This design was run with modified .lib files in place of the original ASAP7 PDK's. Gate delays, capacitances and power were changed (see the excerpt below), so these are not the results of the original ASAP7. The PDK's .lef, .gds and wire RC files are unchanged.

--- config.mk ---
export PLATFORM = asap7
export DESIGN_NAME = ray_hit_accumulator
export DESIGN_NICKNAME = d
export VERILOG_FILES = /design/src/rtl/ray_hit_accumulator_pkg.sv /design/src/rtl/hit_min_tree.sv /design/src/rtl/ray_hit_accumulator.sv
export SDC_FILE = /design/constraint.sdc
export NUM_CORES = 1
export LEC_CHECK = 0
export BUFFER_PORTS_ARGS = -buffer_cell BUFx2_ASAP7_75t_R
export CORE_MARGIN = 2
export CORE_UTILIZATION = 35
export CORNER = TC
export DETAILED_ROUTE_END_ITERATION = 7
export REMOVE_ABC_BUFFERS = 1
export SYNTH_ARGS = -nofsm -noshare
export SYNTH_HDL_FRONTEND = slang
export SYNTH_SLANG_ARGS = --single-unit
export TC_NLDM_LIB_FILES = /design/modified/asap7sc7p5t_AO_RVT_TT_nldm_211120.lib /design/modified/asap7sc7p5t_INVBUF_RVT_TT_nldm_220122.lib /design/modified/asap7sc7p5t_OA_RVT_TT_nldm_211120.lib /design/modified/asap7sc7p5t_SIMPLE_RVT_TT_nldm_211120.lib /design/modified/asap7sc7p5t_SEQ_RVT_TT_nldm_220123.lib
--- constraint.sdc ---
# times in ps, capacitances in fF
create_clock -name clk -period 500 [get_ports clk]
set_input_delay 100 -clock clk [delete_from_list [all_inputs] [get_ports clk]]
set_output_delay 100 -clock clk [all_outputs]
set_load 1 [all_outputs]
--- src/rtl/ray_hit_accumulator_pkg.sv ---
// Shared types for the ray hit accumulator: HitData record, Q16.16 fixed helpers,
// FSM state enum and accumulator initial value.
package ray_hit_accumulator_pkg;

    typedef logic signed [31:0] fixed_t;

    localparam fixed_t FixedInf = 32'sh7FFF_FFFF;

    typedef struct packed {
        logic        bHit;
        fixed_t      T;
        logic [31:0] PI;
        logic [15:0] U;
        logic [15:0] V;
    } hit_data_t;

    typedef enum logic [2:0] {
        StIdle,
        StAccum,
        StDrain,
        StFlush,
        StDone
    } hit_accum_state_e;

    localparam hit_data_t HitAccumInit = '{bHit: 1'b0, T: FixedInf, PI: '0, U: '0, V: '0};

    function automatic logic fixed_lt(input fixed_t a, input fixed_t b);
        return a < b;
    endfunction

    // a is always the lower-index operand, so returning a on ties keeps lowest index.
    function automatic hit_data_t hit_pick(input hit_data_t a, input hit_data_t b,
                                           input logic any_mode);
        if (any_mode) begin
            return a.bHit ? a : b;
        end
        return (b.bHit && (!a.bHit || fixed_lt(b.T, a.T))) ? b : a;
    endfunction

endpackage

--- src/rtl/hit_min_tree.sv ---
// Combinational pairwise reduction of WIDTH hit lanes to one: closest hit, or
// lowest-index hit in any mode. Lanes beyond WIDTH are padded as no-hit.
module hit_min_tree
    import ray_hit_accumulator_pkg::*;
#(
    parameter int unsigned WIDTH = 4
) (
    input  hit_data_t [WIDTH-1:0] lanes,
    input  logic                  any_mode,
    output hit_data_t             best
);

    localparam int Levels   = (WIDTH > 1) ? $clog2(WIDTH) : 0;
    localparam int PadWidth = 1 << Levels;

    for (genvar l = 0; l <= Levels; l++) begin : g_lvl
        hit_data_t node [PadWidth >> l];
        if (l == 0) begin : g_leaf
            for (genvar k = 0; k < PadWidth; k++) begin : g_k
                if (k < int'(WIDTH)) begin : g_lane
                    assign node[k] = lanes[k];
                end else begin : g_pad
                    assign node[k] = '0;
                end
            end
        end else begin : g_red
            for (genvar k = 0; k < (PadWidth >> l); k++) begin : g_k
                assign node[k] = hit_pick(g_lvl[l-1].node[2*k], g_lvl[l-1].node[2*k+1],
                                          any_mode);
            end
        end
    end

    assign best = g_lvl[Levels].node[0];

endmodule

--- src/rtl/ray_hit_accumulator.sv ---
// Multi-batch closest-hit / any-hit reducer with early-out for shadow rays.
// Define HIT_ACCUM_STATS_EN to enable the saturating accepted-beat counter.
`ifndef BVH_AABB_TEST_UNIT_SIZE
`define BVH_AABB_TEST_UNIT_SIZE 4
`endif

module ray_hit_accumulator
    import ray_hit_accumulator_pkg::*;
#(
    parameter int unsigned WIDTH = `BVH_AABB_TEST_UNIT_SIZE,
    parameter int unsigned CNT_W = 16
) (
    input  logic                  clk,
    input  logic                  reset,
    input  logic                  start,
    input  logic                  any_mode,
    input  logic                  in_valid,
    output logic                  in_ready,
    input  hit_data_t [WIDTH-1:0] in_hit_data,
    input  logic                  in_last,
    output logic                  out_valid,
    input  logic                  out_ready,
    output hit_data_t             out_hit_data,
    output logic                  out_any_hit,
    output logic                  early_out,
    output logic                  busy,
    output logic [CNT_W-1:0]      out_batch_count
);

    hit_accum_state_e state_q, state_d;
    hit_data_t        acc_q, s1_q, batch_best;
    logic             s1_valid_q, any_q, early_q;
    logic             fire, start_acc, merge, any_hit_event;

    hit_min_tree #(
        .WIDTH (WIDTH)
    ) u_min_tree (
        .lanes    (in_hit_data),
        .any_mode (any_q),
        .best     (batch_best)
    );

    assign in_ready  = (state_q == StAccum) || (state_q == StDrain);
    assign fire      = in_valid && in_ready;
    assign start_acc = (state_q == StIdle) && start;

    // Once the accumulator holds a hit in any mode it is frozen.
    assign merge = s1_valid_q && s1_q.bHit &&
                   (any_q ? !acc_q.bHit : fixed_lt(s1_q.T, acc_q.T));
    assign any_hit_event = s1_valid_q && any_q && s1_q.bHit && !acc_q.bHit;

    always_comb begin
        state_d = state_q;
        unique case (state_q)
            StIdle:  if (start) state_d = StAccum;
            StAccum: begin
                if (fire && in_last)    state_d = StFlush;
                else if (any_hit_event) state_d = StDrain;
            end
            StDrain: if (fire && in_last) state_d = StFlush;
            StFlush: state_d = StDone;
            StDone:  if (out_ready) state_d = StIdle;
            default: state_d = StIdle;
        endcase
    end

    always_ff @(posedge clk or posedge reset) begin
        if (reset) begin
            state_q    <= StIdle;
            acc_q      <= '0;
            s1_q       <= '0;
            s1_valid_q <= 1'b0;
            any_q      <= 1'b0;
            early_q    <= 1'b0;
        end else begin
            state_q    <= state_d;
            s1_valid_q <= fire && (state_q == StAccum);
            if (fire) s1_q <= batch_best;
            if (start_acc) begin
                acc_q   <= HitAccumInit;
                any_q   <= any_mode;
                early_q <= 1'b0;
            end else begin
                if (merge) acc_q <= s1_q;
                if (any_hit_event) begin
                    early_q <= 1'b1;
                end else if (state_q == StDone && out_ready) begin
                    early_q <= 1'b0;
                end
            end
        end
    end

    assign out_valid    = (state_q == StDone);
    assign busy         = (state_q != StIdle);
    assign out_hit_data = acc_q;
    assign out_any_hit  = acc_q.bHit;
    assign early_out    = early_q;

`ifdef HIT_ACCUM_STATS_EN
    logic [CNT_W-1:0] cnt_q;

    always_ff @(posedge clk or posedge reset) begin
        if (reset) begin
            cnt_q <= '0;
        end else if (start_acc) begin
            cnt_q <= '0;
        end else if (fire && (cnt_q != {CNT_W{1'b1}})) begin
            cnt_q <= cnt_q + 1'b1;
        end
    end

    assign out_batch_count = cnt_q;
`else
    assign out_batch_count = '0;
`endif

endmodule

--- asap7_excerpts/config.mk ---
# From asap7/config.mk (excerpt)
# The design's config.mk overrides what is set with ?=.
export DONT_USE_CELLS          = *x1p*_ASAP7* *xp*_ASAP7*
export DONT_USE_CELLS          += SDF* ICG*
export IO_PLACER_H             ?= M4
export IO_PLACER_V             ?= M5
export PLACE_DENSITY ?= 0.60
export MIN_ROUTING_LAYER       ?= M2
export MIN_CLK_ROUTING_LAYER   ?= M4
export MAX_ROUTING_LAYER       ?= M7
--- asap7_excerpts/tech.lef ---
# From asap7/lef/asap7_tech_1x_201209.lef (excerpt)
LAYER M1
  TYPE ROUTING ;
  DIRECTION VERTICAL ;
  PITCH 0.036 ;
  WIDTH 0.018 ;
END M1
LAYER M2
  TYPE ROUTING ;
  DIRECTION HORIZONTAL ;
  WIDTH 0.018 ;
  PITCH 0.045 0.036 ;
END M2
LAYER M3
  TYPE ROUTING ;
  DIRECTION VERTICAL ;
  PITCH 0.036 ;
  WIDTH 0.018 ;
END M3
LAYER M4
  TYPE ROUTING ;
  DIRECTION HORIZONTAL ;
  PITCH 0.048 ;
  WIDTH 0.024 ;
END M4
LAYER M5
  TYPE ROUTING ;
  DIRECTION VERTICAL ;
  PITCH 0.048 ;
  WIDTH 0.024 ;
END M5
LAYER M6
  TYPE ROUTING ;
  DIRECTION HORIZONTAL ;
  PITCH 0.064 ;
  WIDTH 0.032 ;
END M6
LAYER M7
  TYPE ROUTING ;
  DIRECTION VERTICAL ;
  PITCH 0.064 ;
  WIDTH 0.032 ;
  TYPE ROUTING ;
  DIRECTION VERTICAL ;
END M7
# From asap7/lef/asap7sc7p5t_28_R_1x_220121a.lef (excerpt)
SITE asap7sc7p5t
  CLASS CORE ;
  SIZE 0.054 BY 0.270 ;
END asap7sc7p5t
--- asap7_excerpts/setRC.tcl ---
# From asap7/setRC.tcl (excerpt)
# Resistance in kohm and capacitance in fF, per um of wire. Final timing uses extracted values instead.
set_layer_rc -layer M2 -resistance 4.62311E-02 -capacitance 1.84542E-01
set_layer_rc -layer M3 -resistance 3.63251E-02 -capacitance 1.53955E-01
set_layer_rc -layer M4 -resistance 2.03083E-02 -capacitance 1.89434E-01
set_layer_rc -layer M5 -resistance 1.93005E-02 -capacitance 1.71593E-01
set_layer_rc -layer M6 -resistance 1.18619E-02 -capacitance 1.76146E-01
set_layer_rc -layer M7 -resistance 1.25311E-02 -capacitance 1.47030E-01
set_wire_rc -signal -resistance 3.23151E-02 -capacitance 1.73323E-01
set_wire_rc -clock -resistance 5.13971E-02 -capacitance 1.44549E-01
--- asap7_excerpts/modified/cells.lib ---
/* modified .lib (not the original values) */
/* Excerpt of the modified library that the flow read. It holds, for a selection of cell families,
   the type with the most total area after synthesis of the first run. Some cells of the worst setup
   path after layout of the first run are included. Some of that path's arcs have their delay table,
   with only the index points near the path's slews and loads. Of an arc's conditions, only those
   that set its delay on the path are kept. The other tables are samples, cut to their first index
   points. All files have the units and conditions of the first. Other cells, attributes and tables
   are omitted. */
/* /design/modified/asap7sc7p5t_AO_RVT_TT_nldm_211120.lib (modified) */
library (asap7sc7p5t_AO_RVT_TT_nldm_211120) {
  delay_model : table_lookup;
  capacitive_load_unit (1,ff);
  leakage_power_unit : "1pW";
  time_unit : "1ps";
  voltage_unit : "1V";
  nom_voltage : 0.7;
  lu_table_template (delay_template_7x7_x1) {
    variable_1 : input_net_transition;
    variable_2 : total_output_net_capacitance;
  }
  power_lut_template (power_template_7x7_x1) {
    variable_1 : input_transition_time;
    variable_2 : total_output_net_capacitance;
  }
  cell (AO221x1_ASAP7_75t_R) {
    area : 0.1458;
    pin (Y) {
      direction : output;
      function : "(A1 * A2) + (B1 * B2) + (C)";
      timing () {
        related_pin : "A1";
        timing_sense : positive_unate;
        timing_type : combinational;
        when : "(A2 * B1 * !B2 * !C)";
        cell_fall (delay_template_7x7_x1) {
          index_1 ("10, 20, 40, 80");
          index_2 ("0.72, 1.44");
          values ( \
            "24.3061, 27.1984", \
            "25.9744, 28.8794", \
            "28.961, 31.8909", \
            "33.3039, 36.3406" \
          );
        }
      }
    }
    pin (A1) {
      direction : input;
      capacitance : 0.542696;
      rise_capacitance : 0.534659;
      fall_capacitance : 0.542696;
    }
    pin (A2) {
      direction : input;
      capacitance : 0.503247;
      rise_capacitance : 0.500701;
      fall_capacitance : 0.503247;
    }
    pin (B1) {
      direction : input;
      capacitance : 0.595511;
      rise_capacitance : 0.595292;
      fall_capacitance : 0.595511;
    }
    pin (B2) {
      direction : input;
      capacitance : 0.557697;
      rise_capacitance : 0.557697;
      fall_capacitance : 0.551316;
    }
    pin (C) {
      direction : input;
      capacitance : 0.553907;
      rise_capacitance : 0.54654;
      fall_capacitance : 0.553907;
    }
  }
  cell (AOI211x1_ASAP7_75t_R) {
    area : 0.17496;
    leakage_power () {
      value : 115.931;
    }
    pin (Y) {
      direction : output;
      function : "(!A1 * !B * !C) + (!A2 * !B * !C)";
      internal_power () {
        related_pin : "C";
        when : "(!A1 * !A2 * !B)";
        rise_power (power_template_7x7_x1) {
          index_1 ("5, 10, 20");
          index_2 ("0.72, 1.44");
          values ( \
            "0.34814, 0.352709", \
            "0.339625, 0.344034", \
            "0.332578, 0.337334" \
          );
        }
      }
    }
    pin (A1) {
      direction : input;
      capacitance : 0.944555;
      rise_capacitance : 0.935365;
      fall_capacitance : 0.944555;
    }
    pin (A2) {
      direction : input;
      capacitance : 1.04082;
      rise_capacitance : 1.02267;
      fall_capacitance : 1.04082;
    }
    pin (B) {
      direction : input;
      capacitance : 1.01277;
      rise_capacitance : 0.997007;
      fall_capacitance : 1.01277;
    }
    pin (C) {
      direction : input;
      capacitance : 1.10882;
      rise_capacitance : 1.10882;
      fall_capacitance : 1.10804;
    }
  }
}
/* /design/modified/asap7sc7p5t_INVBUF_RVT_TT_nldm_220122.lib (modified) */
library (asap7sc7p5t_INVBUF_RVT_TT_nldm_211120) {
  lu_table_template (delay_template_7x7_x1) {
    variable_1 : input_net_transition;
    variable_2 : total_output_net_capacitance;
  }
  cell (BUFx2_ASAP7_75t_R) {
    area : 0.0729;
    leakage_power () {
      value : 174.625;
    }
    pin (Y) {
      direction : output;
      function : "A";
    }
    pin (A) {
      direction : input;
      capacitance : 0.694563;
      rise_capacitance : 0.694563;
      fall_capacitance : 0.694499;
    }
  }
  cell (BUFx3_ASAP7_75t_R) {
    area : 0.08748;
    pin (Y) {
      direction : output;
      function : "A";
      timing () {
        related_pin : "A";
        timing_sense : positive_unate;
        timing_type : combinational;
        cell_fall (delay_template_7x7_x1) {
          index_1 ("5, 10, 20, 40, 80");
          index_2 ("1.44, 2.88, 5.76, 11.52, 23.04, 46.08");
          values ( \
            "10.1501, 11.5087, 13.8015, 17.858, 25.5985, 40.8827", \
            "11.1831, 12.5455, 14.8374, 18.9077, 26.6531, 41.947", \
            "13.4337, 14.7842, 17.0634, 21.0304, 28.7687, 44.0465", \
            "17.2194, 18.6401, 20.9949, 25.0803, 32.7457, 47.9974", \
            "22.4492, 23.9776, 26.4698, 30.695, 38.4355, 53.6935" \
          );
        }
      }
    }
    pin (A) {
      direction : input;
      capacitance : 0.818467;
      rise_capacitance : 0.818467;
      fall_capacitance : 0.818436;
    }
  }
  cell (INVx1_ASAP7_75t_R) {
    area : 0.04374;
    leakage_power () {
      value : 81.8541;
    }
    pin (Y) {
      direction : output;
      function : "!A";
      timing () {
        related_pin : "A";
        timing_sense : negative_unate;
        timing_type : combinational;
        cell_fall (delay_template_7x7_x1) {
          index_1 ("5, 10");
          index_2 ("2.88, 5.76");
          values ( \
            "9.41623, 16.1451", \
            "10.6825, 17.3874" \
          );
        }
      }
    }
    pin (A) {
      direction : input;
      capacitance : 0.706718;
      rise_capacitance : 0.706718;
      fall_capacitance : 0.706398;
    }
  }
}
/* /design/modified/asap7sc7p5t_OA_RVT_TT_nldm_211120.lib (modified) */
library (asap7sc7p5t_OA_RVT_TT_nldm_211120) {
  lu_table_template (delay_template_7x7_x1) {
    variable_1 : input_net_transition;
    variable_2 : total_output_net_capacitance;
  }
  power_lut_template (power_template_7x7_x1) {
    variable_1 : input_transition_time;
    variable_2 : total_output_net_capacitance;
  }
  cell (OA222x2_ASAP7_75t_R) {
    area : 0.17496;
    pin (Y) {
      direction : output;
      function : "(A1 * B1 * C1) + (A1 * B1 * C2) + (A1 * B2 * C1) + (A1 * B2 * C2) + (A2 * B1 * C1) + (A2 * B1 * C2) + (A2 * B2 * C1) + (A2 * B2 * C2)";
      timing () {
        related_pin : "B2";
        timing_sense : positive_unate;
        timing_type : combinational;
        when : "(!A1 * A2 * !B1 * !C1 * C2)";
        cell_fall (delay_template_7x7_x1) {
          index_1 ("5, 10");
          index_2 ("2.88, 5.76, 11.52, 23.04");
          values ( \
            "20.7262, 24.653, 31.2376, 43.1413", \
            "21.5401, 25.4665, 32.0516, 43.9564" \
          );
        }
      }
    }
    pin (A1) {
      direction : input;
      capacitance : 0.571399;
      rise_capacitance : 0.571284;
      fall_capacitance : 0.571399;
    }
    pin (A2) {
      direction : input;
      capacitance : 0.529067;
      rise_capacitance : 0.522465;
      fall_capacitance : 0.529067;
    }
    pin (B1) {
      direction : input;
      capacitance : 0.528259;
      rise_capacitance : 0.528259;
      fall_capacitance : 0.522005;
    }
    pin (B2) {
      direction : input;
      capacitance : 0.483945;
      rise_capacitance : 0.483045;
      fall_capacitance : 0.483945;
    }
    pin (C1) {
      direction : input;
      capacitance : 0.532028;
      rise_capacitance : 0.532028;
      fall_capacitance : 0.524991;
    }
    pin (C2) {
      direction : input;
      capacitance : 0.499731;
      rise_capacitance : 0.499731;
      fall_capacitance : 0.49937;
    }
  }
  cell (OAI22x1_ASAP7_75t_R) {
    area : 0.1458;
    leakage_power () {
      value : 255.119;
    }
    pin (Y) {
      direction : output;
      function : "(!A1 * !A2) + (!B1 * !B2)";
      internal_power () {
        related_pin : "B2";
        when : "(!A1 * A2 * !B1)";
        rise_power (power_template_7x7_x1) {
          index_1 ("5, 10");
          index_2 ("0.72, 1.44, 2.88");
          values ( \
            "0.589635, 0.590923, 0.593314", \
            "0.580301, 0.580526, 0.586959" \
          );
        }
      }
    }
    pin (A1) {
      direction : input;
      capacitance : 1.03816;
      rise_capacitance : 1.02259;
      fall_capacitance : 1.03816;
    }
    pin (A2) {
      direction : input;
      capacitance : 1.17195;
      rise_capacitance : 1.17195;
      fall_capacitance : 1.1701;
    }
    pin (B1) {
      direction : input;
      capacitance : 0.949386;
      rise_capacitance : 0.947757;
      fall_capacitance : 0.949386;
    }
    pin (B2) {
      direction : input;
      capacitance : 1.08814;
      rise_capacitance : 1.08814;
      fall_capacitance : 1.07311;
    }
  }
}
/* /design/modified/asap7sc7p5t_SIMPLE_RVT_TT_nldm_211120.lib (modified) */
library (asap7sc7p5t_SIMPLE_RVT_TT_nldm_211120) {
  lu_table_template (delay_template_7x7_x1) {
    variable_1 : input_net_transition;
    variable_2 : total_output_net_capacitance;
  }
  cell (AND3x1_ASAP7_75t_R) {
    area : 0.08748;
    leakage_power () {
      value : 147.11;
    }
    pin (Y) {
      direction : output;
      function : "(A * B * C)";
      timing () {
        related_pin : "C";
        timing_sense : positive_unate;
        timing_type : combinational;
        cell_fall (delay_template_7x7_x1) {
          index_1 ("20, 40");
          index_2 ("1.44, 2.88");
          values ( \
            "12.2831, 14.9009", \
            "15.2506, 17.9353" \
          );
        }
      }
    }
    pin (A) {
      direction : input;
      capacitance : 0.55437;
      rise_capacitance : 0.553756;
      fall_capacitance : 0.55437;
    }
    pin (B) {
      direction : input;
      capacitance : 0.519834;
      rise_capacitance : 0.519834;
      fall_capacitance : 0.508635;
    }
    pin (C) {
      direction : input;
      capacitance : 0.519153;
      rise_capacitance : 0.519153;
      fall_capacitance : 0.50692;
    }
  }
  cell (MAJx2_ASAP7_75t_R) {
    area : 0.13122;
    leakage_power () {
      value : 351.987;
    }
    pin (Y) {
      direction : output;
      function : "(A * B) + (A * C) + (B * C)";
      timing () {
        related_pin : "A";
        timing_sense : positive_unate;
        timing_type : combinational;
        cell_rise (delay_template_7x7_x1) {
          index_1 ("5, 10");
          index_2 ("1.44, 2.88");
          values ( \
            "17.6633, 20.7976", \
            "18.8656, 21.9937" \
          );
        }
      }
    }
    pin (A) {
      direction : input;
      capacitance : 0.770927;
      rise_capacitance : 0.770458;
      fall_capacitance : 0.770927;
    }
    pin (B) {
      direction : input;
      capacitance : 1.45475;
      rise_capacitance : 1.44321;
      fall_capacitance : 1.45475;
    }
    pin (C) {
      direction : input;
      capacitance : 1.23712;
      rise_capacitance : 1.23712;
      fall_capacitance : 1.23605;
    }
  }
  cell (NAND2x1_ASAP7_75t_R) {
    area : 0.08748;
    leakage_power () {
      value : 162.399;
    }
    pin (Y) {
      direction : output;
      function : "(!A) + (!B)";
    }
    pin (A) {
      direction : input;
      capacitance : 1.23773;
      rise_capacitance : 1.23773;
      fall_capacitance : 1.19246;
    }
    pin (B) {
      direction : input;
      capacitance : 1.23791;
      rise_capacitance : 1.23605;
      fall_capacitance : 1.23791;
    }
  }
  cell (NAND3x1_ASAP7_75t_R) {
    area : 0.16038;
    pin (Y) {
      direction : output;
      function : "(!A) + (!B) + (!C)";
      timing () {
        related_pin : "A";
        timing_sense : negative_unate;
        timing_type : combinational;
        cell_rise (delay_template_7x7_x1) {
          index_1 ("20, 40, 80");
          index_2 ("0.72, 1.44");
          values ( \
            "12.0649, 14.7942", \
            "16.0431, 19.738", \
            "21.7765, 26.8251" \
          );
        }
      }
    }
    pin (A) {
      direction : input;
      capacitance : 1.61698;
      rise_capacitance : 1.61561;
      fall_capacitance : 1.61698;
    }
    pin (B) {
      direction : input;
      capacitance : 1.57541;
      rise_capacitance : 1.57541;
      fall_capacitance : 1.50896;
    }
    pin (C) {
      direction : input;
      capacitance : 1.51;
      rise_capacitance : 1.51;
      fall_capacitance : 1.43728;
    }
  }
  cell (NOR2x1_ASAP7_75t_R) {
    area : 0.08748;
    leakage_power () {
      value : 88.6278;
    }
    pin (Y) {
      direction : output;
      function : "(!A * !B)";
      timing () {
        related_pin : "A";
        timing_sense : negative_unate;
        timing_type : combinational;
        cell_rise (delay_template_7x7_x1) {
          index_1 ("5, 10, 20");
          index_2 ("0.72, 1.44, 2.88");
          values ( \
            "6.55228, 8.53302, 12.4351", \
            "7.6138, 9.61018, 13.5326", \
            "9.2992, 11.5207, 15.4641" \
          );
        }
      }
    }
    pin (A) {
      direction : input;
      capacitance : 1.22166;
      rise_capacitance : 1.17577;
      fall_capacitance : 1.22166;
    }
    pin (B) {
      direction : input;
      capacitance : 1.24096;
      rise_capacitance : 1.24096;
      fall_capacitance : 1.23795;
    }
  }
  cell (OR3x1_ASAP7_75t_R) {
    area : 0.08748;
    leakage_power () {
      value : 212.391;
    }
    pin (Y) {
      direction : output;
      function : "(A) + (B) + (C)";
      timing () {
        related_pin : "A";
        timing_sense : positive_unate;
        timing_type : combinational;
        cell_fall (delay_template_7x7_x1) {
          index_1 ("5, 10, 20");
          index_2 ("1.44, 2.88, 5.76");
          values ( \
            "26.113, 31.3995, 40.5449", \
            "27.0394, 32.309, 41.4776", \
            "29.5862, 34.8495, 44.0246" \
          );
        }
      }
    }
    pin (A) {
      direction : input;
      capacitance : 0.745301;
      rise_capacitance : 0.745301;
      fall_capacitance : 0.742659;
    }
    pin (B) {
      direction : input;
      capacitance : 0.696858;
      rise_capacitance : 0.682596;
      fall_capacitance : 0.696858;
    }
    pin (C) {
      direction : input;
      capacitance : 0.697218;
      rise_capacitance : 0.681626;
      fall_capacitance : 0.697218;
    }
  }
  cell (TIEHIx1_ASAP7_75t_R) {
    area : 0.04374;
    leakage_power () {
      value : 0.911906;
    }
    pin (H) {
      direction : output;
      function : "1";
    }
  }
  cell (XNOR2x2_ASAP7_75t_R) {
    area : 0.16038;
    leakage_power () {
      value : 368.998;
    }
    pin (Y) {
      direction : output;
      function : "(A * B) + (!A * !B)";
      timing () {
        related_pin : "A";
        timing_sense : positive_unate;
        timing_type : combinational;
        when : "B";
        cell_rise (delay_template_7x7_x1) {
          index_1 ("5, 10");
          index_2 ("1.44, 2.88, 5.76");
          values ( \
            "12.0658, 14.1021, 17.599", \
            "12.702, 14.738, 18.2356" \
          );
        }
      }
    }
    pin (A) {
      direction : input;
      capacitance : 1.23527;
      rise_capacitance : 1.22986;
      fall_capacitance : 1.23527;
    }
    pin (B) {
      direction : input;
      capacitance : 1.19424;
      rise_capacitance : 1.19424;
      fall_capacitance : 1.06143;
    }
  }
}
/* /design/modified/asap7sc7p5t_SEQ_RVT_TT_nldm_220123.lib (modified) */
library (asap7sc7p5t_SEQ_RVT_TT_nldm_220123) {
  lu_table_template (delay_template_7x7) {
    variable_1 : input_net_transition;
    variable_2 : total_output_net_capacitance;
  }
  power_lut_template (passive_power_template_7x1) {
    variable_1 : input_transition_time;
  }
  cell (DFFASRHQNx1_ASAP7_75t_R) {
    area : 0.37908;
    leakage_power () {
      value : 614.622;
    }
    pin (QN) {
      direction : output;
      function : "IQN";
      timing () {
        related_pin : "CLK";
        timing_sense : non_unate;
        timing_type : rising_edge;
        cell_rise (delay_template_7x7) {
          index_1 ("5, 10, 20");
          index_2 ("0.72, 1.44");
          values ( \
            "41.0288, 45.1781", \
            "42.4086, 46.5565", \
            "45.0929, 49.2546" \
          );
        }
      }
    }
    pin (CLK) {
      direction : input;
      capacitance : 0.518447;
      rise_capacitance : 0.518447;
      fall_capacitance : 0.516428;
      internal_power () {
        when : "(!D * !RESETN * !SETN * !QN)";
        rise_power (passive_power_template_7x1) {
          index_1 ("5, 10, 20");
          values ( \
            "0.453924, 0.448984, 0.440688" \
          );
        }
      }
    }
    pin (D) {
      direction : input;
      capacitance : 0.62908;
      rise_capacitance : 0.62908;
      fall_capacitance : 0.625806;
    }
    pin (RESETN) {
      direction : input;
      capacitance : 0.828565;
      rise_capacitance : 0.828565;
      fall_capacitance : 0.825803;
    }
    pin (SETN) {
      direction : input;
      capacitance : 1.20898;
      rise_capacitance : 1.20651;
      fall_capacitance : 1.20898;
    }
    ff (IQN,IQNN) {
      clear : "!SETN";
      clocked_on : "CLK";
      next_state : "!D";
      preset : "!RESETN";
    }
  }
}
# results with the modified .lib
Word level (Yosys, flattened, before mapping)
Cells that the tools add are included.
Widths: inputs -> output; s select.
{"block": "totals", "ff_bits": 200, "latchBits": 0, "ramBits": 0, "rom_bits": 0, "input_bits": 395, "out_inout_bits": 118, "n_memories": 0}
{"block": "op_classes", "add_sub_neg": 0, "mul": 0, "n_div": 0, "order_cmp": 4, "eq_ne": 8, "shifts": 0, "n_mux": 25, "bitwise_logic": 0, "reduce_logical": 26}
{"cell": "$mux 97", "count": 14}
{"cell": "$lt 32x32->1", "count": 4}
{"cell": "$mux 3", "count": 5}
{"cell": "$pmux 3 s5", "count": 1}
{"cell": "$logic_and 1x1->1", "count": 13}
{"cell": "$eq 3x2->1 const B", "count": 2}
{"cell": "$reduce_bool 3->1", "count": 2}
{"cell": "$mux 1", "count": 5}
{"cell": "$logic_not 1->1", "count": 4}
{"cell": "$logic_or 1x1->1", "count": 4}
{"cell": "$ne 2x1->1 const B", "count": 2}
{"cell": "$reduce_and 4->1", "count": 1}
{"cell": "$eq 3x1->1 const B", "count": 1}
{"cell": "$eq 3x3->1 const B", "count": 1}
{"cell": "$logic_not 3->1", "count": 1}
{"cell": "$ne 3x2->1 const B", "count": 1}
{"cell": "$ne 2x2->1 const B", "count": 1}
{"cell": "$reduce_bool 2->1", "count": 1}

Logic depth before layout (Yosys ltp)
Gate-level depths: netlist of the first run.
{"block": "depth", "word_depth": 10, "depth_mapped": 19, "ltp_nobuf": 15}

Cells and area by module
A second synthesis of the first run with hierarchy kept.
{"block": "unflattened", "cells_unflattened": 2067, "area_unflattened_um2": 259.101}
{"module": "ray_hit_accumulator", "instances": 1, "cells_per_inst": 980, "area_each_um2": 144.313, "seq_area_each_um2": 75.816}
{"module": "hit_min_tree", "instances": 1, "cells_per_inst": 1087, "area_each_um2": 114.788, "seq_area_each_um2": 0.000}

Worst setup path after synthesis of the first run
No wires, ideal clock.
{"block": "synth_timing", "path_kind": "input to register", "startpoint": "in in_hit_data[364] (netlist name)", "endpoint": "reg s1_q[84] (netlist name)", "arrival_time_ps": 489.2, "setup_slack_ps": -6.8, "cell_stages": 18, "n_path_buf": 3, "path_cell_list": "XNOR2x1 -> OA211x2 -> AO221x1 -> AO222x2 -> OA21x2 -> BUFx6f -> OR3x2 -> OAI21x1 -> AO21x1 -> XNOR2x2 -> OR4x1 -> OR5x1 -> AOI211x1 -> OA222x2 -> BUFx6f -> BUFx6f -> NOR3x1 -> OAI22x1"}
{"block": "synth_via", "elab_chain_cells": 10, "elab_cells_between_ends": 14}
{"item": "start: declaration", "line_no": "ray_hit_accumulator.sv:19", "text": "input hit_data_t [WIDTH-1:0] in_hit_data,"}
{"item": "$lt 32x32->1", "line_no": "ray_hit_accumulator_pkg.sv:28", "text": "return a < b;"}
{"item": "$logic_or 1x1->1", "line_no": "ray_hit_accumulator_pkg.sv:37", "text": "return (b.bHit && (!a.bHit || fixed_lt(b.T, a.T))) ? b : a;"}
{"item": "$logic_and 1x1->1", "line_no": "ray_hit_accumulator_pkg.sv:37"}
{"item": "$mux 97", "line_no": "ray_hit_accumulator_pkg.sv:37"}
{"item": "$mux 97 *", "line_no": "ray_hit_accumulator_pkg.sv:37"}
{"item": "$lt 32x32->1", "line_no": "ray_hit_accumulator_pkg.sv:28"}
{"item": "$logic_or 1x1->1", "line_no": "ray_hit_accumulator_pkg.sv:37"}
{"item": "$logic_and 1x1->1", "line_no": "ray_hit_accumulator_pkg.sv:37"}
{"item": "$mux 97", "line_no": "ray_hit_accumulator_pkg.sv:37"}
{"item": "$mux 97 *", "line_no": "ray_hit_accumulator_pkg.sv:37"}
{"item": "end signal: assignment", "line_no": "ray_hit_accumulator.sv:78", "text": "if (fire) s1_q <= batch_best;"}
{"item": "end: declaration", "line_no": "ray_hit_accumulator.sv:31", "text": "hit_data_t acc_q, s1_q, batch_best;"}
Mark *: on every way between the ends. The rest lies on a longest branch, timed or not. The select of a mux whose other input is x is not followed.
A chain may end at the register's enable or synchronous reset.

Final worst setup path of the first run
{"block": "layout_timing", "startpoint": "in in_hit_data[80] (netlist name)", "endpoint": "reg s1_q[95] (netlist name)"}
{"block": "layout_via", "elab_chain_cells": 10, "elab_cells_between_ends": 15}
{"item": "$lt 32x32->1", "line_no": "ray_hit_accumulator_pkg.sv:28"}
{"item": "$logic_or 1x1->1", "line_no": "ray_hit_accumulator_pkg.sv:37"}
{"item": "$logic_and 1x1->1", "line_no": "ray_hit_accumulator_pkg.sv:37"}
{"item": "$mux 97", "line_no": "ray_hit_accumulator_pkg.sv:37"}
{"item": "$mux 97 *", "line_no": "ray_hit_accumulator_pkg.sv:37"}
{"item": "$lt 32x32->1 or $logic_not 1->1 (tied branches)", "line_no": "ray_hit_accumulator_pkg.sv:28, ray_hit_accumulator_pkg.sv:37"}
{"item": "$logic_or 1x1->1", "line_no": "ray_hit_accumulator_pkg.sv:37"}
{"item": "$logic_and 1x1->1", "line_no": "ray_hit_accumulator_pkg.sv:37"}
{"item": "$mux 97", "line_no": "ray_hit_accumulator_pkg.sv:37"}
{"item": "$mux 97 *", "line_no": "ray_hit_accumulator_pkg.sv:37"}
Marks and branches as above.

Use of the excerpt's cells after synthesis of the first run
{"cell_type": "DFFASRHQNx1", "count": 200, "area_um2": 75.816}
{"cell_type": "OAI22x1", "count": 164, "area_um2": 23.911}
{"cell_type": "AOI211x1", "count": 81, "area_um2": 14.172}
{"cell_type": "AND3x1", "count": 130, "area_um2": 11.372}
{"cell_type": "INVx1", "count": 210, "area_um2": 9.185}
{"cell_type": "BUFx2", "count": 125, "area_um2": 9.112}
{"cell_type": "XNOR2x2", "count": 50, "area_um2": 8.019}
{"cell_type": "NOR2x1", "count": 41, "area_um2": 3.587}
{"cell_type": "MAJx2", "count": 20, "area_um2": 2.624}
{"cell_type": "NAND2x1", "count": 27, "area_um2": 2.362}
{"cell_type": "AO221x1", "count": 16, "area_um2": 2.333}
{"cell_type": "OR3x1", "count": 23, "area_um2": 2.012}
{"cell_type": "BUFx3", "count": 11, "area_um2": 0.962}
{"cell_type": "NAND3x1", "count": 2, "area_um2": 0.321}
{"cell_type": "OA222x2", "count": 1, "area_um2": 0.175}
{"cell_type": "TIEHIx1", "count": 1, "area_um2": 0.044}
{"cell_type": "types not in the excerpt (35)", "count": 696, "area_um2": 81.808}
{"cell_type": "all cells", "count": 1798, "area_um2": 247.816}

Cell delays on the worst setup path of the routed design of the first run
Extracted parasitics: loads include the wires, and delays are computed at the effective capacitance, not at the whole load.
{"block": "layout_launch", "path_kind": "input to register", "input_arrival_ps": 100.0}
{"cell_type": "BUFx2", "pins": "A -> Y", "edges": "rise -> rise", "input_wire_delay_ps": 0.1, "in_slew_ps": 0.3, "fanout": 1, "load_fF": 0.85, "arc_delay_ps": 8.6, "out_arrival_ps": 108.6}
{"cell_type": "INVx1", "pins": "A -> Y", "edges": "rise -> fall", "input_wire_delay_ps": 0.1, "in_slew_ps": 5.0, "fanout": 3, "load_fF": 3.14, "arc_delay_ps": 9.7, "out_arrival_ps": 118.4}
{"cell_type": "AO22x1", "pins": "B1 -> Y", "edges": "fall -> fall", "input_wire_delay_ps": 0.6, "in_slew_ps": 17.7, "fanout": 2, "load_fF": 2.13, "arc_delay_ps": 28.0, "out_arrival_ps": 147.0}
{"cell_type": "AO221x1", "pins": "B1 -> Y", "edges": "fall -> fall", "input_wire_delay_ps": 0.2, "in_slew_ps": 17.0, "fanout": 1, "load_fF": 0.74, "arc_delay_ps": 24.4, "out_arrival_ps": 171.6}
{"cell_type": "AO22x1", "pins": "B2 -> Y", "edges": "fall -> fall", "input_wire_delay_ps": 0.1, "in_slew_ps": 9.8, "fanout": 2, "load_fF": 1.62, "arc_delay_ps": 23.7, "out_arrival_ps": 195.3}
{"cell_type": "OA21x2", "pins": "A2 -> Y", "edges": "fall -> fall", "input_wire_delay_ps": 0.1, "in_slew_ps": 14.0, "fanout": 2, "load_fF": 1.61, "arc_delay_ps": 16.3, "out_arrival_ps": 211.7}
{"cell_type": "OR4x2", "pins": "C -> Y", "edges": "fall -> fall", "input_wire_delay_ps": 0.1, "in_slew_ps": 7.3, "fanout": 4, "load_fF": 5.56, "arc_delay_ps": 50.2, "out_arrival_ps": 262.0}
{"cell_type": "BUFx3", "pins": "A -> Y", "edges": "fall -> fall", "input_wire_delay_ps": 0.3, "in_slew_ps": 29.5, "fanout": 2, "load_fF": 2.13, "arc_delay_ps": 15.8, "out_arrival_ps": 278.1}
{"cell_type": "BUFx3", "pins": "A -> Y", "edges": "fall -> fall", "input_wire_delay_ps": 0.4, "in_slew_ps": 6.5, "fanout": 15, "load_fF": 13.82, "arc_delay_ps": 17.4, "out_arrival_ps": 295.9}
{"cell_type": "AND3x1", "pins": "C -> Y", "edges": "fall -> fall", "input_wire_delay_ps": 0.3, "in_slew_ps": 24.4, "fanout": 2, "load_fF": 1.83, "arc_delay_ps": 13.6, "out_arrival_ps": 309.8}
{"cell_type": "OR3x1", "pins": "A -> Y", "edges": "fall -> fall", "input_wire_delay_ps": 0.1, "in_slew_ps": 8.6, "fanout": 1, "load_fF": 2.29, "arc_delay_ps": 29.7, "out_arrival_ps": 339.6}
{"cell_type": "NAND3x1", "pins": "A -> Y", "edges": "fall -> rise", "input_wire_delay_ps": 0.4, "in_slew_ps": 20.7, "fanout": 1, "load_fF": 1.18, "arc_delay_ps": 13.9, "out_arrival_ps": 354.0}
{"cell_type": "AOI211x1", "pins": "C -> Y", "edges": "rise -> fall", "input_wire_delay_ps": 0.1, "in_slew_ps": 18.8, "fanout": 2, "load_fF": 1.76, "arc_delay_ps": 12.8, "out_arrival_ps": 366.8}
{"cell_type": "AO221x1", "pins": "A1 -> Y", "edges": "fall -> fall", "input_wire_delay_ps": 0.1, "in_slew_ps": 26.8, "fanout": 1, "load_fF": 1.23, "arc_delay_ps": 29.0, "out_arrival_ps": 396.0}
{"cell_type": "AO211x2", "pins": "A2 -> Y", "edges": "fall -> fall", "input_wire_delay_ps": 0.2, "in_slew_ps": 12.8, "fanout": 1, "load_fF": 1.46, "arc_delay_ps": 20.9, "out_arrival_ps": 417.0}
{"cell_type": "OA222x2", "pins": "B2 -> Y", "edges": "fall -> fall", "input_wire_delay_ps": 0.3, "in_slew_ps": 8.9, "fanout": 6, "load_fF": 9.22, "arc_delay_ps": 28.5, "out_arrival_ps": 445.8}
{"cell_type": "BUFx6f", "pins": "A -> Y", "edges": "fall -> fall", "input_wire_delay_ps": 1.1, "in_slew_ps": 26.4, "fanout": 7, "load_fF": 11.98, "arc_delay_ps": 15.4, "out_arrival_ps": 462.3}
{"cell_type": "BUFx10", "pins": "A -> Y", "edges": "fall -> fall", "input_wire_delay_ps": 4.2, "in_slew_ps": 18.5, "fanout": 23, "load_fF": 25.12, "arc_delay_ps": 18.7, "out_arrival_ps": 485.3}
{"cell_type": "AO21x1", "pins": "A2 -> Y", "edges": "fall -> fall", "input_wire_delay_ps": 4.6, "in_slew_ps": 22.3, "fanout": 1, "load_fF": 1.26, "arc_delay_ps": 21.1, "out_arrival_ps": 511.0}
{"cell_type": "OAI22x1", "pins": "B2 -> Y", "edges": "fall -> rise", "input_wire_delay_ps": 0.1, "in_slew_ps": 12.5, "fanout": 1, "load_fF": 0.84, "arc_delay_ps": 9.1, "out_arrival_ps": 520.2}
{"block": "layout_capture", "arrival_time_ps": 520.3, "t_required_ps": 530.6, "setup_slack_ps": 10.4}

# results with the modified .lib
==> results of run 1 <==
-- worst reg2reg max path, stage delays in order (launching register included) --
cell and delay (ps):
DFFASRHQNx1 79, NOR2x1 52, AO222x2 51, AO211x2 22
XNOR2x2 16, OR4x1 32, OA211x2 24, OR5x1 42
AOI211x1 13, OA222x2 33, BUFx3 17, BUFx6f 15
OR3x1 25, AO22x2 17
-- worst paths after layout --
path                                      start                to
worst max-delay path            in_hit_data[80]          s1_q[95]
worst max register to register            any_q          s1_q[64]
max in group asynchronous                 reset          s1_q[80]
worst min register to register         s1_q[25]  out_hit_data[25]
worst min-delay path                   s1_q[25]  out_hit_data[25]
min in group asynchronous                 reset  out_hit_data[25]
-- registers in the layout, summed over array words and instances, names as in the netlist --
| name | count |
|---|---|
| out_hit_data | 96 |
| state_q | 3 |
| s1_q | 97 |
| s1_valid_q | 1 |
| early_out | 1 |
| any_q | 1 |
| out_any_hit | 1 |
-- where the power goes --
| part | internal, mW | switching [mW] | leakage (nW) |
|---|---|---|---|
| clock | 0.423 | 0.241 | 15.6 |
| combinational | 1.53 | 1.25 | 263 |
| sequential | 1.25 | 0.226 | 72.5 |
| total | 3.20 | 1.72 | 352 |
-- cells in the mapped netlist, types with 11 or more instances --
master / number
NOR2x1: 41
BUFx2: 125
XNOR2x2: 50
AO222x2: 18
OA31x2: 23
OA21x2: 33
AND4x1: 17
AOI211x1: 81
OA211x2: 46
OR2x2: 16
AOI21x1: 90
MAJx2: 20
OAI21x1: 14
AND3x1: 130
AO221x1: 16
AOI22x1: 35
AO22x1: 13
OR3x1: 23
DFFASRHQNx1: 200
INVx1: 210
AO21x1: 155
XOR2x2: 18
AND2x2: 122
OAI22x1: 164
NAND2x1: 27
BUFx6f: 12
AO211x2: 18
AO32x1: 11
BUFx3: 11
-- layer usage --
| metal | track usage | share of wire |
|---|---|---|
| M2 | 0.230 | 0.36 |
| M3 | 0.186 | 0.44 |
| M4 | 0.0580 | 0.16 |
| M5 | 0.0233 | 0.037 |
| M6 | 0 | 0 |
| M7 | 0 | 0 |
-- kinds of logic (layout without fill, tap and decap cells) --
logic type | after synthesis | count (layout)
compound gates | 740 | 740
simple gates | 403 | 404
buf+inv | 361 | 1019
flops | 200 | 200
xor+xnor | 72 | 72
fa+ha+maj | 20 | 20
other cells | 2 | 216
-- final cells by class --
class / instances / area (um2) / area share
clock inverter: 11 / 2.81 / 0.00868
timing repair buffer: 777 / 62.6 / 0.193
clock buffer: 21 / 6.47 / 0.0200
sequential: 200 / 75.8 / 0.234
inverter: 210 / 9.23 / 0.0285
multi-input combinational: 1236 / 151 / 0.465
tap: 243 / 7.09 / 0.0219
tie: 216 / 9.45 / 0.0291
-- what timing repair did --
action                                  in CTS  in global routing
endpoints found under the setup margin       0                 58
resized for setup                            0                  3
setup buffers                                0                  4
-- per-stage QoR --
| step | TNS [ps] | cells | setup WS, ps | power (mW) | hold slack, ps |
|---|---|---|---|---|---|
| detailed placement | -3911 | 2877 | -47.3 | 4.25 | 42.7 |
| global route | 0 | 2914 | 0.00766 | 5.06 | 37.9 |
| floorplan | -53423 | 1861 | -464 | 3.53 | 41.6 |
| global placement | -3729 | 2877 | -44.1 | 4.23 | 42.4 |
| finish | 0 | 2914 | 10.4 | 4.92 | 38.5 |
| CTS | 0 | 2909 | 6.33 | 4.92 | 37.7 |
-- placed cells by master (no fill, tap or decap), types with 13 or more instances in the layout --
master / synthesis / final
OA31x2: 23 / 23
AO221x1: 16 / 16
AOI211x1: 81 / 81
OA211x2: 46 / 46
AO22x1: 13 / 13
BUFx2: 125 / 496
OR3x1: 23 / 24
XOR2x2: 18 / 18
AND4x1: 17 / 17
NAND2x1: 27 / 27
AOI21x1: 90 / 90
BUFx6f: 12 / 28
XNOR2x2: 50 / 50
AO222x2: 18 / 18
OR2x2: 16 / 16
MAJx2: 20 / 20
INVx1: 210 / 209
TIELOx1: 1 / 16
OAI22x1: 164 / 164
DFFASRHQNx1: 200 / 200
AOI22x1: 35 / 35
AND3x1: 130 / 130
NOR2x1: 41 / 41
AO21x1: 155 / 155
BUFx16f: 0 / 16
AND2x2: 122 / 122
BUFx3: 11 / 251
AO211x2: 18 / 18
OAI21x1: 14 / 14
OA21x2: 33 / 33
TIEHIx1: 1 / 200
==> flow_metrics.py, run 1 <==
metrics = {
    "floorplan": {
        "row_count": 97,
        "chipWidth_um": 30.6,
        "die-area_um2": 937,
        "coreArea_um2": 694,
        "fp.dieH_um": 30.6,
        "start_util": 0.357,
        "pin_count": 513,
    },
    "job": {
        "max-cap-violations": 0,
    },
    "routing": {
        "wirelength_um": 8210,
        "dr_total_vias": 22100,
        "route.detailed.drc": 0,
        "dr_wl_m4_um": 1350,
        "ant_nets": 0,
        "wire_per_inst_um": 2.82,
        "avgViaCountPerCell": 7.60,
        "m3_length_um": 3590,
        "drtIter0Drc": 509,
        "drtPass1Iterations": 4,
        "wl_m2_um": 2960,
    },
    "clock_network": {
        "clockRootBuffer": "BUFx8",
        "htreeDepth": 4,
        "insertion_delay_ps": 56,
        "cts_tree": "done",
        "cts_buffers": 17,
        "postCtsHoldBufs": 0,
        "clockBufferDepth": 2,
        "clk_pin_slew_ps": 11,
        "cts_sinks": 200,
    },
    "global_routing": {
        "grt_pass1_wl_um": 11900,
        "grt_overflow": 0,
        "grt_pass1_vias": 19700,
        "gr-usage-all-layers": 0.101,
        "grt_max_degree": 124,
    },
    "min_path": {
        "holdCritPathClass": "flop to flop",
        "worstHoldPathCells": 1,
    },
    "place": {
        "place_area_um2": 314,
        "dp_hpwl_um": 6820,
        "gp_congestion": 0.595,
        "numPortBuffers": 496,
    },
    "sta": {
        "tightest_slew_ps": 468,
        "timing.fmax_mhz": 2040,
        "final_hold_viol_count": 0,
        "setup_viol_count_final": 0,
        "skew_ps": 8.09,
        "rsz0062_at_grt": "false",
        "slew_viol_final": 80,
        "period_share": 0.979,
        "fin_crit_ps": 490,
        "slew_headroom": -0.462,
    },
    "synth": {
        "synth-seq-cells": 200,
        "synth_area_um2": 248,
        "synth_top_area_cell": "DFFASRHQNx1",
        "async_flop_share": 1.00,
        "ys_types": 51,
        "yosys.area_share.simple": 0.148,
        "yosys.area.top_type_share": 0.306,
        "synth_compound_area_frac": 0.402,
        "synth_comb_area_leader": "compound AO/OA/AOI/OAI gates",
        "synth_ff_type": "DFFASRHQNx1",
        "syn_inst": 1798,
        "synth_xor_area_frac": 0.0468,
        "avgSynthCellArea_um2": 0.138,
        "ys_seq_area_frac": 0.306,
        "synthAdderAreaFrac": 0.0106,
        "yosys_warnings": 1,
        "synth.area.top_cells": "DFFASRHQNx1 (31%), OAI22x1 (9.6%), AOI211x1 (5.7%), AO21x1 (5.5%), AND3x1 (4.6%)",
    },
    "final_layout": {
        "layout.nets": 3053,
        "stdcell_area_um2": 324,
        "utilization": 0.467,
        "antennaDiodeCount": 0,
        "drive_above_1_share": 0.449,
        "fillers": 3484,
        "layout-area-overhead-vs-synth_pct": 30.8,
    },
    "power": {
        "p_leak_nw": 352,
        "cellPowerDensity_nw_per_um2": 15200,
        "ir_drop_v": 0.00523,
    },
    "setup_path": {
        "end_kind": "flop",
        "cp_num_buf_inv": 6,
        "crit_chain": "BUFx2 > INVx1 > AO22x1 > AO221x1 > AO22x1 > OA21x2 > OR4x2 > BUFx3 > BUFx3 > AND3x1 > OR3x1 > NAND3x1 > AOI211x1 > AO221x1 > AO211x2 > OA222x2 > BUFx6f > BUFx10 > AO21x1 > OAI22x1",
        "critPathLaunchType": "input pin",
        "cp.required_ps": 531,
        "worstSetupPathType": "input pin to flop",
        "cp_max_fo": 23,
        "slowest_stage": "OR4x2",
        "crit_arrival_ps": 520,
        "cp_num_cells": 20,
        "cp_top_family": "compound AO/OA/AOI/OAI gates",
        "r2r_setup_slack_ps": 49,
        "reg2reg_depth": 13,
        "max_stage_delay_ps": 50,
    },
    "run_status": {
        "run_status": "complete, but fails checks",
        "violations": "slew limit",
    },
}
(Power assumes the default switching activity.)
==> run 2, diff against run 1 <==
- BUFFER_PORTS_ARGS: -buffer_cell BUFx2_ASAP7_75t_R -> -buffer_cell BUFx4_ASAP7_75t_R
# results with the modified .lib
==> flow_metrics.py, run 2 (synthesized netlist as in run 1, its figures left out) <==
metrics = {
    "sta": {
        "tightest_slew_ps": 264,
        "skew_ps": 6.79,
        "timing.fmax_mhz": 2020,
        "slew_viol_final": 0,
        "rsz0062_at_grt": "false",
        "fin_crit_ps": 496,
        "setup_viol_count_final": 0,
        "final_hold_viol_count": 0,
        "slew_headroom": 0.174,
        "period_share": 0.992,
        "finalHoldWorstSlack_ps": 39.1,
    },
    "final_layout": {
        "stdcell_area_um2": 338,
        "layout-area-overhead-vs-synth_pct": 36.3,
        "fillers": 3520,
        "drive_above_1_share": 0.451,
        "antennaDiodeCount": 0,
        "layout.nets": 3055,
        "largest_reg_flops": 97,
        "mostFrequentLayoutCells": "BUFx4 (496), BUFx3 (252), INVx1 (208)",
        "max_flop_register": "s1_q",
        "layout_commonest_cell": "BUFx4",
    },
    "global_routing": {
        "grt_overflow": 0,
        "grt_max_degree": 75,
        "gr-usage-all-layers": 0.103,
        "grt_pass1_wl_um": 12100,
        "grt_pass1_vias": 19900,
    },
    "routing": {
        "dr_wl_m4_um": 1300,
        "drtPass1Iterations": 5,
        "wire_per_inst_um": 2.85,
        "avgViaCountPerCell": 7.55,
        "ant_nets": 0,
        "wirelength_um": 8320,
        "route.detailed.drc": 0,
        "dr_total_vias": 22000,
        "wl_m2_um": 3040,
        "drtIter0Drc": 474,
        "m3_length_um": 3630,
    },
    "floorplan": {
        "row_count": 97,
        "chipWidth_um": 30.6,
        "pin_count": 513,
        "die-area_um2": 937,
        "fp.dieH_um": 30.6,
        "start_util": 0.357,
        "coreArea_um2": 694,
    },
    "clock_network": {
        "clockBufferDepth": 2,
        "cts_sinks": 200,
        "cts_tree": "done",
        "insertion_delay_ps": 55,
        "cts_buffers": 17,
        "htreeDepth": 4,
        "postCtsHoldBufs": 0,
        "clk_pin_slew_ps": 10,
        "clockRootBuffer": "BUFx8",
    },
    "place": {
        "gp_congestion": 0.606,
        "dp_hpwl_um": 6910,
        "numPortBuffers": 496,
        "place_area_um2": 329,
    },
    "min_path": {
        "min_from": "s1_q[45]",
        "min_to": "out_hit_data[45]",
        "worstHoldPathCells": 1,
        "holdCritPathClass": "flop to flop",
    },
    "setup_path": {
        "cp_num_cells": 20,
        "cp.required_ps": 534,
        "critPathLaunchType": "input pin",
        "r2r-start": "any_q",
        "r2r_setup_slack_ps": 39,
        "reg2reg_to": "s1_q[13]",
        "cp_num_buf_inv": 5,
        "startpoint": "in_hit_data[267]",
        "slowest_stage": "OR3x2",
        "crit_arrival_ps": 529,
        "crit_chain": "BUFx4 > XNOR2x1 > OA211x2 > AO221x1 > AO222x2 > OA21x2 > OR3x2 > BUFx6f > OA211x2 > AO21x1 > OA211x2 > AO221x1 > AO221x1 > AO211x2 > OA222x2 > BUFx6f > BUFx3 > BUFx6f > AO21x1 > OAI22x1",
        "max_stage_delay_ps": 42,
        "reg2reg_depth": 14,
        "end_kind": "flop",
        "cp_max_fo": 26,
        "cp_top_family": "compound AO/OA/AOI/OAI gates",
        "worstSetupPathType": "input pin to flop",
    },
    "job": {
        "max-cap-violations": 0,
    },
    "run_status": {
        "run_status": "finished clean",
    },
    "power": {
        "cellPowerDensity_nw_per_um2": 15000,
        "p_leak_nw": 387,
        "ir_drop_v": 0.00498,
    },
}
## run 2: stage by stage
| step | instances | total power [mW] | worst slack (ps) | TNS, ps | utilization |
|---|---|---|---|---|---|
| after global placement | 2878 | 4.35 | -45.3 | -3617 | 0.474 |
| after detailed placement | 2878 | 4.37 | -49.1 | -3883 | 0.474 |
| after global routing | 2916 | 5.19 | 0.560 | 0 | 0.486 |
| final | 2916 | 5.05 | 4.21 | 0 | 0.486 |
| after floorplan | 1861 | 3.53 | -464 | -53423 | - |
| after CTS | 2910 | 5.04 | 3.93 | 0 | 0.485 |
## run 2: area by class of cell
type | count | area [um2] | area share
inverters | 210 | 9.24 | 0.0274
tie cells | 216 | 9.45 | 0.0280
clock inverters | 7 | 1.08 | 0.00319
repair buffers | 780 | 77.4 | 0.229
clock buffers | 25 | 7.04 | 0.0209
flip-flops and latches | 200 | 75.8 | 0.224
well taps | 243 | 7.09 | 0.0210
multi-input cells | 1235 | 151 | 0.446
## run 2: routing by layer
metal	track usage	up-vias	part of all wire
M7	0	-	0
M6	0	0	0.00036
M5	0.0265	4	0.042
M4	0.0564	256	0.16
M3	0.189	1581	0.44
M2	0.235	12100	0.36
M1	-	8053	-
## run 2: worst max path at each step
stage	end	slack (ps)
2_1_floorplan	s1_q[64]	-464
3_3_place_gp	s1_q[26]	-45
3_5_place_dp	s1_q[6]	-49
4_1_cts	s1_q[6]	4
5_1_grt	s1_q[38]	0.6
6_report	s1_q[89]	4
## run 2: what timing repair did
item,4_1_cts,5_1_grt
endpoints found under the hold margin,0,0
setup endpoints to repair,0,56
setup buffers,0,7
gates resized for setup,0,4
## run 2: where the power goes
part	total, mW	internal [mW]	switching, mW	leakage (nW)
Sequential	1.47	1.25	0.225	72.5
Combinational	2.91	1.65	1.25	299
Clock	0.670	0.445	0.225	15.5
==> run 3, diff against run 2 <==
- REMOVE_ABC_BUFFERS: 1 -> not set
# results with the modified .lib
==> flow_metrics.py, run 3 (synthesized netlist as in run 1, its figures left out) <==
metrics = {
    "sta": {
        "slew_viol_final": 11,
        "finalHoldWorstSlack_ps": 39.5,
        "skew_ps": 13.1,
        "setup_viol_count_final": 0,
        "tightest_slew_ps": 327,
        "final_hold_viol_count": 0,
        "period_share": 0.985,
        "rsz0062_at_grt": "false",
        "fin_crit_ps": 493,
        "timing.fmax_mhz": 2030,
        "slew_headroom": -0.0227,
    },
    "power": {
        "power_frac_clock": 0.132,
        "internal_power_mw": 3.27,
        "power_switching_mw": 1.77,
        "ir_drop_v": 0.00671,
        "swShare": 0.351,
        "p_seq_frac": 0.292,
        "p_leak_nw": 385,
        "p_total_mw": 5.03,
        "p_comb_frac": 0.576,
        "cellPowerDensity_nw_per_um2": 14900,
    },
    "setup_path": {
        "cp_max_fo": 21,
        "cp.required_ps": 533,
        "end_kind": "flop",
        "crit_arrival_ps": 526,
        "worstSetupPathType": "input pin to flop",
        "critPathLaunchType": "input pin",
    },
    "global_routing": {
        "m4_usage": 0.0621,
        "grt_max_degree": 100,
        "grt_overflow": 0,
        "gr-usage-all-layers": 0.108,
        "grt.m3_usage": 0.199,
        "grt_pass1_vias": 19700,
        "grt_pass1_wl_um": 12600,
        "top_usage_layer": "M2",
        "grtUsagem2": 0.244,
    },
    "floorplan": {
        "chipWidth_um": 30.6,
        "coreArea_um2": 694,
        "start_util": 0.357,
        "row_count": 97,
        "fp.dieH_um": 30.6,
        "die-area_um2": 937,
        "pin_count": 513,
    },
    "min_path": {
        "holdCritPathClass": "flop to flop",
    },
    "clock_network": {
        "cts_tree": "done",
        "clockRootBuffer": "BUFx8",
        "cts_buffers": 17,
        "htreeDepth": 4,
        "clk_pin_slew_ps": 10,
        "cts_sinks": 200,
        "postCtsHoldBufs": 0,
        "clockBufferDepth": 2,
        "insertion_delay_ps": 62,
    },
    "final_layout": {
        "largest_reg_flops": 97,
        "layout-area-overhead-vs-synth_pct": 36.4,
        "mostFrequentLayoutCells": "BUFx4 (496), BUFx3 (233), INVx1 (209)",
        "max_flop_register": "s1_q",
        "layout.nets": 3038,
        "layout_commonest_cell": "BUFx4",
        "multiInputGateArea_um2": 151,
        "regArea_um2": 75.8,
        "drive_above_1_share": 0.448,
        "fillers": 3541,
        "antennaDiodeCount": 0,
    },
    "routing": {
        "drtIter0Drc": 592,
        "dr_wl_m4_um": 1310,
        "dr_total_vias": 22400,
        "wl_m2_um": 3180,
        "ant_nets": 0,
        "wirelength_um": 8750,
        "drtPass1Iterations": 4,
        "avgViaCountPerCell": 7.71,
        "m3_length_um": 3840,
        "route.detailed.drc": 0,
        "wire_per_inst_um": 3.02,
    },
    "place": {
        "dp_hpwl_um": 7190,
        "gp_congestion": 0.613,
        "numPortBuffers": 496,
    },
    "run_status": {
        "run_status": "complete, but fails checks",
        "violations": "slew limit",
    },
    "job": {
        "max-cap-violations": 0,
    },
}
-- run 3: changes by cell type in the layout (fill, tap and decap cells not counted), sizes merged --
cell | before | now
BUF | 805 | 781
CKINVDC | 2 | 11
INV | 215 | 213
-- run 3: metrics by stage --
step | TNS, ps | cell area, um2 | cells | utilization | worst slack [ps]
6_report | 0 | 338 | 2899 | 0.487 | 7.30
4_1_cts | 0 | 338 | 2899 | 0.487 | 19.0
3_3_place_gp | -2627 | 328 | 2867 | 0.472 | -35.1
3_5_place_dp | -2846 | 328 | 2867 | 0.472 | -38.3
2_1_floorplan | -47.7 | 257 | 2012 | - | -0.796
5_1_grt | 0 | 338 | 2899 | 0.487 | 1.76
-- run 3: power groups by stage --
| stage | combinational (mW) | clock [mW] | sequential [mW] |
|---|---|---|---|
| after floorplan | 2.20 | 0 | 1.45 |
| after global placement | 2.87 | 0 | 1.48 |
| after detailed placement | 2.89 | 0 | 1.49 |
| after CTS | 2.89 | 0.670 | 1.47 |
| after global routing | 3.00 | 0.685 | 1.48 |
| final | 2.90 | 0.664 | 1.47 |
-- run 3: metal layers --
layer  vias up  share of wire
M1        8020              -
M2       12400           0.36
M3        1661           0.44
M4         298           0.15
M5           0          0.047
M6           0              0
M7           -              0
-- run 3: layout make-up --
cell class,instances,share of cell area
multi-input cells,1235,0.446
repair buffers,763,0.225
flip-flops and latches,200,0.224
tie cells,216,0.0280
inverters,210,0.0273
well taps,243,0.0210
clock buffers,18,0.0170
clock inverters,14,0.0122
-- run 3: worst max-delay path, cell delays in order --
cell and delay [ps]:
BUFx4 16, XNOR2x1 10, OA211x2 23, AO221x1 23, AO222x2 34, OA21x2 16, OR3x2 31, BUFx6f 14
OAI21x1 24, AO21x2 26, BUFx3 12, OAI22x1 6, OR4x1 37, OR5x1 38, AOI211x1 13, OA222x2 27
BUFx6f 14, BUFx6f 17, AOI211x1 14, OAI22x1 13
-- run 3: worst paths after layout --
| kind | start | endpoint | slack [ps] | depth (start not counted) |
|---|---|---|---|---|
| setup reg to reg | s1_q[65] | out_hit_data[3] | 40 | 15 |
| max in group asynchronous | reset | s1_q[88] | 301 | 3 |
| min in group asynchronous | reset | out_hit_data[20] | 60 | 2 |
| hold / removal | s1_q[46] | out_hit_data[46] | 40 | 1 |
| setup / recovery | in_hit_data[267] | s1_q[9] | 7 | 20 |
| hold reg to reg | s1_q[46] | out_hit_data[46] | 40 | 1 |
-- run 3: timing repair --
item | CTS | global route
setup endpoints to repair | 0 | 2
hold endpoints to repair | 0 | 0
gates resized for setup | 0 | 1
setup buffers | 0 | 0
